**config.mk**
```make
export PLATFORM = ihp-sg13g2
export DESIGN_NAME = uart_tx_sched
export DESIGN_NICKNAME = d
export VERILOG_FILES = /design/src/rtl/uart_tx_sched.sv
export SDC_FILE = /design/constraint.sdc
export NUM_CORES = 1
export LEC_CHECK = 0
export BUFFER_PORTS_ARGS = -buffer_cell sg13g2_buf_2
export CAP_MARGIN = 20
export CORE_ASPECT_RATIO = 0.6
export CORE_MARGIN = 35
export CORE_UTILIZATION = 52
export CTS_CLUSTER_DIAMETER = 60
export DETAILED_ROUTE_END_ITERATION = 8
export GPL_ROUTABILITY_DRIVEN = 0
export PLACE_DENSITY = 0.85
export SYNTH_ARGS = -nofsm -noshare
export SYNTH_HDL_FRONTEND = slang
export SYNTH_SLANG_ARGS = --single-unit
```
**constraint.sdc**
```tcl
create_clock -name clk -period 1.2 [get_ports clk]
set_input_delay 0.24 -clock clk [delete_from_list [all_inputs] [get_ports clk]]
set_output_delay 0.24 -clock clk [all_outputs]
set_load 0.005 [all_outputs]
```
**src/rtl/uart_tx_sched.sv**
```systemverilog
// Two-requester 8N1 UART transmitter with round-robin arbitration.
// A byte is accepted only in IDLE; the frame then runs to completion unless reset.
module uart_tx_sched #(
  parameter int unsigned BAUD_DIV = 10416
) (
  input  logic       clk,
  input  logic       rst,
  input  logic       req0_valid,
  input  logic [7:0] req0_data,
  output logic       req0_ready,
  input  logic       req1_valid,
  input  logic [7:0] req1_data,
  output logic       req1_ready,
  output logic       tx,
  output logic       busy,
  output logic       grant_id,
  output logic       frame_done,
  output logic [1:0] dbg_state
);

  typedef enum logic [1:0] {
    IDLE  = 2'd0,
    START = 2'd1,
    DATA  = 2'd2,
    STOP  = 2'd3
  } state_t;

  localparam logic [15:0] LP_LAST = 16'(BAUD_DIV - 1);

  state_t      r_state;
  logic [15:0] r_cnt;
  logic [2:0]  r_bit_idx;
  logic [7:0]  r_shift;
  logic        r_last_grant;
  logic        r_tx;
  logic        r_busy;
  logic        r_grant_id;
  logic        r_frame_done;

  logic w_idle;
  logic w_rdy0;
  logic w_rdy1;
  logic w_bit_end;

  // Handshake: a byte moves on any cycle where valid && ready. Ready is
  // combinational, only ever high in IDLE outside reset, and at most one
  // requester sees it; when both are valid the one not granted last wins.
  assign w_idle    = (r_state == IDLE) && !rst;
  assign w_rdy0    = w_idle && req0_valid && (!req1_valid || r_last_grant);
  assign w_rdy1    = w_idle && req1_valid && (!req0_valid || !r_last_grant);
  assign w_bit_end = (r_cnt == LP_LAST);

  always_ff @(posedge clk) begin
    if (rst) begin
      r_state      <= IDLE;
      r_cnt        <= '0;
      r_bit_idx    <= '0;
      r_shift      <= '0;
      r_last_grant <= 1'b1;
      r_tx         <= 1'b1;
      r_busy       <= 1'b0;
      r_grant_id   <= 1'b0;
      r_frame_done <= 1'b0;
    end else begin
      r_frame_done <= 1'b0;
      case (r_state)
        IDLE: begin
          r_tx <= 1'b1;
          if (w_rdy0 || w_rdy1) begin
            r_shift      <= w_rdy1 ? req1_data : req0_data;
            r_last_grant <= w_rdy1;
            r_grant_id   <= w_rdy1;
            r_cnt        <= '0;
            r_bit_idx    <= '0;
            r_tx         <= 1'b0;
            r_busy       <= 1'b1;
            r_state      <= START;
          end
        end
        START: begin
          if (w_bit_end) begin
            r_cnt   <= '0;
            r_tx    <= r_shift[0];
            r_state <= DATA;
          end else begin
            r_cnt <= r_cnt + 16'd1;
          end
        end
        DATA: begin
          if (w_bit_end) begin
            r_cnt <= '0;
            if (r_bit_idx == 3'd7) begin
              r_tx    <= 1'b1;
              r_state <= STOP;
            end else begin
              // tx already shows r_shift[0]; next bit is r_shift[1]
              r_bit_idx <= r_bit_idx + 3'd1;
              r_shift   <= {1'b0, r_shift[7:1]};
              r_tx      <= r_shift[1];
            end
          end else begin
            r_cnt <= r_cnt + 16'd1;
          end
        end
        STOP: begin
          if (w_bit_end) begin
            r_cnt        <= '0;
            r_busy       <= 1'b0;
            r_frame_done <= 1'b1;
            r_state      <= IDLE;
          end else begin
            r_cnt <= r_cnt + 16'd1;
          end
        end
        default: r_state <= IDLE;
      endcase
    end
  end

  assign req0_ready = w_rdy0;
  assign req1_ready = w_rdy1;
  assign tx         = r_tx;
  assign busy       = r_busy;
  assign grant_id   = r_grant_id;
  assign frame_done = r_frame_done;
  assign dbg_state  = r_state;

endmodule

```
# Word level (Yosys, flattened, before mapping)
# Index checks and enable logic that the tools add are counted.
[totals] word_cells=73 output_inout_bits=8 in_bits=20 ff_bits=34
[op_classes] n_eq_ne=11 addsub=2 n_reduce_logical=23 n_bitwise=1 muxes=27
[ops] cell="2-to-1 mux 16 bit" n=2
[ops] cell="2-to-1 mux 8 bit" n=4
[ops] cell="case mux 16 bit (2 select lines)" n=1
[ops] cell="adder 16 x 1 -> 16 bit, second input constant" n=1
[ops] cell="== test 16 x 14 -> 1 bit, second input constant" n=1
[ops] cell="case mux 8 bit (2 select lines)" n=1
[ops] cell="2-to-1 mux 2 bit" n=5
[ops] cell="!= test 2 bit, second input constant" n=5
[ops] cell="2-to-1 mux 3 bit" n=3
[ops] cell="case mux 2 bit (4 select lines)" n=1
[ops] cell="2-to-1 mux 1 bit" n=7
[ops] cell="case mux 3 bit (2 select lines)" n=1
[ops] cell="AND reduction 3 bit" n=2
[ops] cell="logical AND 1 bit" n=5
[ops] cell="AND reduction 5 bit" n=1
[ops] cell="== test 2 bit, second input constant" n=2
[ops] cell="logical NOT 1 bit" n=4
[ops] cell="AND reduction 4 bit" n=1
[ops] cell="nonzero test 2 bit" n=2
[ops] cell="adder 3 x 1 -> 3 bit, second input constant" n=1
[ops] cell="== test 3 bit, second input constant" n=1
[ops] cell="logical OR 1 bit" n=3
[ops] cell="case mux 1 bit (3 select lines)" n=1
[ops] cell="nonzero test 3 bit" n=1
[ops] cell="other kinds (8)" n=8

# Depth between registers and ports, before layout
# Gate-level depths: netlist (run 1).
[logic_depth] word_depth=7 mapped_depth=8 mapped_depth_nobuf=6

# Least setup slack after synthesis (run 1)
# OpenSTA, ideal clock, no wires.
[synth_path] path_type="register -> register" start="register r_cnt[0]" end="register r_shift[0]" period_less_slack_ns=1.126 setup_slack_ns=0.074 t_required_ns=1.078 setup_ns=0.122 arrival_time_ns=1.004 n_path_buf=2 stages_incl_launch_ff=8 path_cell_list="dfrbpq_1 > nand3_1 > buf_4 > nor3_2 > nand4_1 > buf_4 > nand2_2 > mux2_1"
[synth_between] elab_chain_len=3
[synth_lines] element="start: declaration" line="31" rtl="logic [15:0] r_cnt;"
[synth_lines] element="start signal: assignment" line="86" rtl="r_cnt <= r_cnt + 16'd1;"
[synth_lines] element="start signal: assignment" line="102" rtl="r_cnt <= r_cnt + 16'd1;"
[synth_lines] element="start signal: assignment" line="112" rtl="r_cnt <= r_cnt + 16'd1;"
[synth_lines] element="== test 16 x 14 -> 1 bit" line="51" rtl="assign w_bit_end = (r_cnt == LP_LAST);"
[synth_lines] element="!= test 2 bit (no line)"
[synth_lines] element="AND reduction 4 bit (no line)"
[synth_lines] element="end signal: assignment" line="70" rtl="r_shift <= w_rdy1 ? req1_data : req0_data;"
[synth_lines] element="end signal: assignment" line="98" rtl="r_shift <= {1'b0, r_shift[7:1]};"
[synth_lines] element="end: declaration" line="33" rtl="logic [7:0] r_shift;"
# No other way between the ends.
# A chain may end at the register's enable or synchronous reset.

# Worst setup path in the final report (run 1)
[layout_path] start="register r_cnt[4]" end="register r_shift[1]"
# Same word-level chain as after synthesis.

==> metrics, run 1 <==
Yosys cell types 36; routed len/inst ~23 um; actual slew at the worst max-slew pin between 0.2 and 0.25 ns; max_slew headroom 0.906; Yosys reg bits 34; CORE AREA 0.00659 mm^2; initial antenna violation count 0; critical path capture point type register; CP Max Fanout 7; Fmax achieved between 800 and 900 MHz; Worst Setup Path Type reg2reg; DRC errors left 0; Critical Path AT around 1.3 ns; htree depth 3; worst min path class reg2reg; Final Util 0.742; DPL Wire Length roughly 6.7 mm; vias in the first global route between 2000 and 2500; Metal4 Use GR 0; crit path launch type register; endpoints failing setup 6; final std cells w/o fill between 300 and 400; First-pass DRT Iterations 4; final worst slack -0.0116 ns; post-synthesis area per instance 15.2 um^2; # diodes 0; Register-to-Register Path Depth 6; via density per instance approximately 5.7; Die Span X between 150 and 200 um; Max-Cap Viols 0; Num CTS Buffers 9; clk_skew 0.00461 ns; largest net degree at the start of global routing 9; clock buffer depth 2; Design Power 2.40 mW; Skew-Pair Late Insertion Delay about 0.23 ns; max-slew violation count 0; PortBufs 27; overall routing resource usage 0.0490; GR peak layer Metal2; Cell Area, Placed roughly 0.0045 mm^2; row count 16; Ports 28; tap cells 0; GRT Metal2 Usage 0.111; fin crit period about 1.2 ns; dpl cells 338; Cell Pwr Density approximately 500 mW/mm^2; failing checks setup timing; hold-critical path depth 2; area delta synth->final 31.1%; Antenna Violating Nets Remaining 0; fin area between 0.004 and 0.005 mm^2; Metal3 Use GR 0.0871; worst vdd ir approximately 7.3 mV; synthesized instance count 245; Fin Setup TNS -0.0399 ns; synth warn 1; TritonCTS clock tree built; effective utilization at floorplan 0.566; Chip Height around 140 um; first-pass GRT wire length between 10 and 15 mm; layout cell share with drive strength beyond 1 0.188; Reg clk slew, reported paths 0.04 ns; post-synthesis sequential area ratio 0.447; Required @ worst endpoint ~1.3 ns; max-fanout violation count 0; fin crit share 1.01; mapped cell area between 0.003 and 0.004 mm^2; final hold violation count 0; Die Area 0.0243 mm^2; grt ovf 0; nets@finish 389; Sink Count 34; status finished with violations; RSZ-0062 raised after global routing true; Vias about 2100; CTS Root Cell buf_4; Pleak 135 nW; Iter 0 DRT Violations 94; drt total wl about 8.7 mm
path summary, 6_finish.rpt:
| path | start | end | slack, ns |
|---|---|---|---|
| hold reg to reg | busy$_SDFFE_PP0P_ | busy$_SDFFE_PP0P_ | 0.30 |
| setup / recovery | r_cnt[4]$_SDFFE_PP0P_ | r_shift[1]$_SDFFE_PP0P_ | -0.01 |
| hold / removal | busy$_SDFFE_PP0P_ | busy$_SDFFE_PP0P_ | 0.30 |
| setup reg to reg | r_cnt[4]$_SDFFE_PP0P_ | r_shift[1]$_SDFFE_PP0P_ | -0.01 |
cells in the mapped netlist (all sizes together):
cell / instances / share of area
o21ai: 16 / 0.039
xnor2: 1 / 0.0039
nand3: 16 / 0.039
a21o: 1 / 0.0034
or3: 1 / 0.0034
mux2: 10 / 0.049
or4: 3 / 0.012
a221oi: 2 / 0.0078
nand2: 21 / 0.042
nor4: 6 / 0.023
nor2: 23 / 0.046
nor2b: 8 / 0.019
and4: 1 / 0.0039
or2: 3 / 0.0073
nand2b: 5 / 0.012
a22oi: 2 / 0.0058
nand3b: 3 / 0.010
nand4: 11 / 0.032
and3: 6 / 0.020
tiehi: 1 / 0.0019
and2: 5 / 0.012
a21oi: 21 / 0.053
inv: 11 / 0.017
buf: 11 / 0.032
dfrbpq: 34 / 0.45
xor2: 1 / 0.0039
nor3: 22 / 0.055
power by group:
group          total, mW  internal [mW]  switching (mW)
combinational      0.241          0.111           0.130
sequential          1.59           1.57          0.0175
clock              0.566          0.289           0.277
cell usage in the layout, fill, tap and decap left out, types with 5 or more instances in the layout:
| cell type | count |
|---|---|
| inv_1 | 16 |
| dfrbpq_1 | 30 |
| nor2_1 | 21 |
| buf_2 | 34 |
| tiehi | 34 |
| buf_8 | 5 |
| o21ai_1 | 16 |
| and3_1 | 5 |
| buf_4 | 10 |
| nor2b_1 | 8 |
| nand4_1 | 11 |
| nor3_1 | 18 |
| nand3_1 | 16 |
| mux2_1 | 10 |
| buf_1 | 51 |
| a21oi_1 | 20 |
| nand2_1 | 20 |
| and2_1 | 5 |
area by class of cell:
| cell class | count | area (um^2) |
|---|---|---|
| clock buffer | 9 | 131 |
| clock inverter | 6 | 32.7 |
| fill | 295 | 1700 |
| inverter | 11 | 61.7 |
| multi-input combinational | 188 | 1940 |
| sequential | 34 | 1670 |
| tie | 34 | 247 |
| timing repair buffer | 91 | 811 |
cells by family after synthesis:
| logic type | after synthesis | synth area share |
|---|---|---|
| compound gates | 42 | 0.108 |
| flops | 34 | 0.447 |
| simple gates | 134 | 0.339 |
| xor+xnor | 2 | 0.00778 |
| other cells | 1 | 0.00195 |
| mux | 10 | 0.0486 |
| buf+inv | 22 | 0.0482 |
flip-flops by register name, summed over array words and instances (netlist names):
name and cells:
r_bit_idx 3, busy 1, tx 1, r_last_grant 1, frame_done 1, grant_id 1
r_cnt 16, dbg_state 2, r_shift 8
timing repair:
item | 4_1_cts | 5_1_grt
gates resized for setup | 5 | 16
hold buffers | 0 | 0
setup buffers | 10 | 11
pin swaps | 6 | 16
endpoints found under the setup margin | 11 | 24
layer usage:
| layer | vias to the layer above | wire [um] |
|---|---|---|
| Metal5 | - | 0 |
| Metal4 | 0 | 210 |
| Metal3 | 42 | 4200 |
| Metal2 | 956 | 4290 |
| Metal1 | 1120 | - |
critical path, stage by stage, from the launching register on:
cell      delay, ns
dfrbpq_1       0.18
nand2b_2       0.12
nor4_2         0.18
nand4_1        0.17
buf_4          0.12
nand2_2        0.12
mux2_1         0.20
per-stage QoR:
stage | setup WS [ns] | hold slack, ns
floorplan | 0.0743 | 0.274
global placement | -0.00349 | 0.280
detailed placement | -0.0820 | 0.287
CTS | 0.00129 | 0.299
global route | -0.0911 | 0.297
finish | -0.0116 | 0.299
(Power assumes the default switching activity.)
==> run 2, diff against run 1 <==
SKIP_LAST_GASP = 1   (was not set)
==> metrics, run 2 (same netlist as run 1, synthesis figures left out) <==
grt ovf 0 (unchanged); Antenna Violating Nets Remaining 0 (unchanged); most frequent cells in the layout buf_1, tiehi, buf_2; routed len/inst 23.3 um (about the same); worst r2r src r_cnt[4]$_SDFFE_PP0P_; nets@finish 389 (unchanged); Final Util 0.742 (about the same); row count 16 (unchanged); fill cell count 295 (unchanged); commonest non-fill, non-tap cell in the layout buf_1; CORE AREA 0.00659 mm^2 (unchanged); final worst slack -0.0115 ns (+0.0000822 ns); status finished with violations; final hold violation count 0 (unchanged); Ports 28 (unchanged); critical path capture point type register; Biggest register r_cnt; max_slew headroom 0.906 (about the same); clock buffer depth 2 (unchanged); Iter 0 DRT Violations 92 (-2.1%); clk_skew 0.00461 ns (-0.00000737 ns); Pleak 135 nW (+0.23%); Die Span X 179 um (unchanged); setup slack at placement -0.0820 ns (unchanged); vias in the first global route 2182 (unchanged); Top Registers r_cnt: 16 flops, r_shift: 8 flops, r_bit_idx: 3 flops; DPL Wire Length 6.65 mm (unchanged); max-slew violation count 0 (unchanged); fin crit share 1.01 (about the same); Chip Height 136 um (unchanged); Worst Setup Path Type reg2reg; PortBufs 27 (unchanged); Critical Path AT 1.32 ns (about the same); TritonCTS clock tree built; max-fanout violation count 0 (unchanged); hold-critical path depth 2 (unchanged); WHS Endpoint busy$_SDFFE_PP0P_; dpl cells 338 (unchanged); worst min path class reg2reg; CTS Root Cell buf_4; Worst Hold Launch busy$_SDFFE_PP0P_; overall routing resource usage 0.0490 (unchanged); effective utilization at floorplan 0.566 (unchanged); Sink Count 34 (unchanged); Register-to-Register Path Depth 6 (unchanged); first-pass GRT wire length 13.2 mm (unchanged); First-pass DRT Iterations 4 (unchanged); worst vdd ir 7.35 mV (about the same); Reg clk slew, reported paths 0.04 ns (about the same); Num CTS Buffers 9 (unchanged); tap cells 0 (unchanged); failing checks setup timing; Cell Pwr Density 491 mW/mm^2 (about the same); Max-Cap Viols 0 (unchanged); max reg flops 16 (unchanged); Die Area 0.0243 mm^2 (unchanged); endpoints failing setup 6 (unchanged); Worst R2R End r_shift[3]$_SDFFE_PP0P_; crit path launch type register; RSZ-0062 raised after global routing true; final std cells w/o fill 373 (unchanged); htree depth 3 (unchanged); Vias 2122 (+0.19%); actual slew at the worst max-slew pin 0.235 ns (+0.000232 ns); initial antenna violation count 0 (unchanged); DRC errors left 0 (unchanged); Skew-Pair Late Insertion Delay 0.23 ns (about the same); fin crit period 1.21 ns (-0.0000822 ns); CP Max Fanout 7 (unchanged); Fmax achieved 825 MHz (about the same); drt total wl 8.70 mm (about the same); # diodes 0 (unchanged); area delta synth->final 31.0% (about the same); layout cell share with drive strength beyond 1 0.185 (-0.00268); Required @ worst endpoint 1.31 ns (about the same); via density per instance 5.69 (+0.19%); register-to-register setup slack -0.01 ns (about the same); largest net degree at the start of global routing 9 (unchanged)
==> run 2: cell type report <==
class	instances	area, um^2	area share
Inverter	11	61.7	0.0126
Sequential cell	34	1670	0.342
Clock inverter	6	32.7	0.00668
Tie cell	34	247	0.0505
Clock buffer	9	131	0.0267
Multi-Input combinational cell	188	1930	0.395
Timing Repair Buffer	91	811	0.166
==> run 2: per-layer routing <==
metal	track usage	up-vias	wire, um
Metal2	0.111	955	4250
Metal5	0	-	0
Metal3	0.0871	47	4210
Metal4	0	0	245
Metal1	-	1120	-
==> run 2: metrics by stage <==
step	hold WS [ns]	power [mW]	setup TNS, ns	cell area (um^2)
floorplan	0.274	1.73	0	3970
finish	0.299	2.40	-0.0395	4890
global placement	0.280	1.82	-0.00349	4470
global route	0.297	2.48	-0.934	4890
detailed placement	0.287	1.82	-0.601	4470
CTS	0.299	2.39	0	4740
==> run 2: worst max-delay path, cell delays in order, from the launching register on <==
cell      delay, ns
dfrbpq_1       0.18
nand2b_2       0.12
nor4_2         0.18
nand4_1        0.17
buf_4          0.12
nand2_2        0.12
mux2_1         0.20
==> run 2: where the power goes <==
group          switching [mW]  internal, mW
Clock                   0.277         0.289
Sequential             0.0175          1.57
Combinational           0.130         0.111
==> run 2: worst max-delay path by stage <==
| stage | start | slack (ns) | endpoint | cells after the start |
|---|---|---|---|---|
| 6_report | r_cnt[4]$_SDFFE_PP0P_ | -0.01 | r_shift[3]$_SDFFE_PP0P_ | 6 |
| 5_1_grt | r_cnt[4]$_SDFFE_PP0P_ | -0.09 | r_shift[1]$_SDFFE_PP0P_ | 6 |
| 4_1_cts | dbg_state[1]$_SDFFE_PP0P_ | 0.001 | req1_ready | 6 |
| 3_5_place_dp | r_cnt[3]$_SDFFE_PP0P_ | -0.08 | r_shift[3]$_SDFFE_PP0P_ | 6 |
| 3_3_place_gp | r_cnt[3]$_SDFFE_PP0P_ | -0.003 | r_bit_idx[1]$_SDFFE_PP0P_ | 6 |
| 2_1_floorplan | r_cnt[0]$_SDFFE_PP0P_ | 0.07 | r_shift[0]$_SDFFE_PP0P_ | 7 |
==> run 2: repair_timing <==
item | 4_1_cts | 5_1_grt
pin swaps | 6 | 16
setup buffers | 10 | 11
resized for setup | 5 | 15
hold buffers | 0 | 0
setup endpoints to repair | 11 | 24
==> run 3, diff against run 2 <==
TNS_END_PERCENT = 30   (was not set)
==> metrics, run 3 (same netlist as run 1, synthesis figures left out) <==
Chip Height 136 um (unchanged); Fmax achieved 830 MHz (+0.54%); FF/Latch Area 0.00167 mm^2 (-0.22%); Reg clk slew, reported paths 0.04 ns (about the same); Critical path buffers and inverters 4 (+3); Cell Pwr Density 500 mW/mm^2 (+1.8%); nets@finish 380 (-2.3%); TritonCTS clock tree built; critical path capture point type output pin; PortBufs 27 (unchanged); standard cell with the maximum stage delay on the critical path dfrbpq_2; initial antenna violation count 0 (unchanged); Ports 28 (unchanged); max reg flops 16 (unchanged); Final Util 0.727 (-0.0151); row count 16 (unchanged); grt ovf 0 (unchanged); fin crit share 1.00 (-0.00543); actual slew at the worst max-slew pin 0.227 ns (-0.00793 ns); DPL Wire Length 6.65 mm (unchanged); first-pass GRT wire length 13.2 mm (about the same); fin crit period 1.20 ns (-0.00652 ns); register-to-register setup slack -0.005 ns (about the same); effective utilization at floorplan 0.566 (unchanged); # diodes 0 (unchanged); Biggest register r_cnt; cell family with most CP delay buffers and inverters; Antenna Violating Nets Remaining 0 (unchanged); CTS Root Cell buf_4; tap cells 0 (unchanged); Pleak 138 nW (+2.5%); clk_skew 0.00578 ns (+0.00118 ns); Worst R2R End r_shift[6]$_SDFFE_PP0P_; via density per instance 5.69 (about the same); Worst Hold Launch busy$_SDFFE_PP0P_; area delta synth->final 28.4%; worst min path class reg2reg; drt total wl 8.54 mm (-1.9%); largest net degree at the start of global routing 9 (unchanged); Cell Area, Placed 0.00447 mm^2 (unchanged); DRC errors left 0 (unchanged); fill cell count 307 (+4.1%); Register-to-Register Path Depth 9 (+3); CORE AREA 0.00659 mm^2 (unchanged); vias in the first global route 2178 (-0.18%); layout cell share with drive strength beyond 1 0.170 (-0.0147); Metal3 WL 4.11 mm (-2.4%); clock buffer depth 2 (unchanged); commonest non-fill, non-tap cell in the layout buf_1; highest routed layer Metal5; max_slew headroom 0.910 (+0.00316); Max-Cap Viols 0 (unchanged); most frequent cells in the layout buf_1, tiehi, dfrbpq_1, buf_2, nor2_1; status finished with violations; hold-critical path depth 2 (unchanged); Required @ worst endpoint 0.96 ns (-0.35 ns); fin area 0.00479 mm^2 (-2.0%); CP Max Fanout 4 (-3); max-slew violation count 0 (unchanged); worst r2r src dbg_state[1]$_SDFFE_PP0P_; WHS Endpoint busy$_SDFFE_PP0P_; crit path launch type register; area occupied by multi-input gates 0.00192 mm^2 (-0.56%); htree depth 3 (unchanged); RSZ-0062 raised after global routing true; worst vdd ir 7.32 mV (-0.42%); Metal2 wire length 4.27 mm (+0.56%); CP peak stage delay 0.21 ns (about the same); Vias 2071 (-2.4%); Fin Setup TNS -0.00723 ns (+0.0322 ns); First-pass DRT Iterations 4 (unchanged); overall routing resource usage 0.0490 (about the same); DR WL Metal4 145 um (-41%); Iter 0 DRT Violations 82 (-11%); failing checks setup timing; Die Span X 179 um (unchanged); final hold violation count 0 (unchanged); Top Registers r_cnt: 16 flops, r_shift: 8 flops, r_bit_idx: 3 flops; CP cell instances buf_8, nor2_2, nand3_1, inv_2, buf_8, buf_8; crit-path most repeated cell buf_8; endpoints failing setup 2 (-4); Num CTS Buffers 9 (unchanged); Sink Count 34 (unchanged); routed len/inst 23.5 um (+0.57%); Critical Path AT 0.96 ns (-0.36 ns); final worst slack -0.00497 ns (+0.00652 ns); Die Area 0.0243 mm^2 (unchanged); Skew-Pair Late Insertion Delay 0.23 ns (about the same); Worst Setup Path Type reg2out; max-fanout violation count 0 (unchanged)
[run 3: per-stage QoR]
step                setup slack (ns)  cells  power, mW  hold WS, ns
finish                      -0.00497    364       2.39        0.299
global route                 -0.0626    364       2.48        0.297
CTS                        -0.000738    362       2.39        0.299
detailed placement           -0.0820    338       1.82        0.287
global placement            -0.00349    338       1.82        0.280
floorplan                     0.0743    278       1.73        0.274
[run 3: metal layers]
metal   vias up  GRT usage
Metal5        -          0
Metal3       29     0.0870
Metal4        2          0
Metal1     1102          -
Metal2      938      0.111
[run 3: worst max path at each step]
stage                         startpoint  cells after the start                         to  slack, ns
3_3_place_gp       r_cnt[3]$_SDFFE_PP0P_                      6  r_bit_idx[1]$_SDFFE_PP0P_     -0.003
5_1_grt            r_cnt[4]$_SDFFE_PP0P_                      6    r_shift[1]$_SDFFE_PP0P_      -0.06
2_1_floorplan      r_cnt[0]$_SDFFE_PP0P_                      7    r_shift[0]$_SDFFE_PP0P_       0.07
4_1_cts            r_cnt[4]$_SDFFE_PP0P_                      7     r_cnt[15]$_SDFFE_PP0P_    -0.0007
6_report       dbg_state[1]$_SDFFE_PP0P_                      6                 req1_ready     -0.005
3_5_place_dp       r_cnt[3]$_SDFFE_PP0P_                      6    r_shift[3]$_SDFFE_PP0P_      -0.08
[run 3: power breakdown]
part | internal, mW | total (mW) | switching, mW
logic | 0.106 | 0.235 | 0.129
registers | 1.57 | 1.59 | 0.0168
clock network | 0.289 | 0.567 | 0.278
[run 3: layout make-up]
| type | count | area share |
|---|---|---|
| inverters | 11 | 0.0129 |
| flip-flops and latches | 34 | 0.349 |
| repair buffers | 82 | 0.152 |
| clock inverters | 6 | 0.00682 |
| clock buffers | 9 | 0.0273 |
| multi-input cells | 188 | 0.401 |
| tie cells | 34 | 0.0515 |
[run 3: worst min-delay path: stages (launching register included)]
cell	delay, ns
dfrbpq_1	0.18
nand2_1	0.04
a22oi_1	0.05
[run 3: what timing repair did]
item                       in CTS  in global routing
pin swaps                       6                  7
hold buffers                    0                  0
setup buffers                   9                  3
gates resized for setup         5                  7
setup endpoints to repair      11                 25
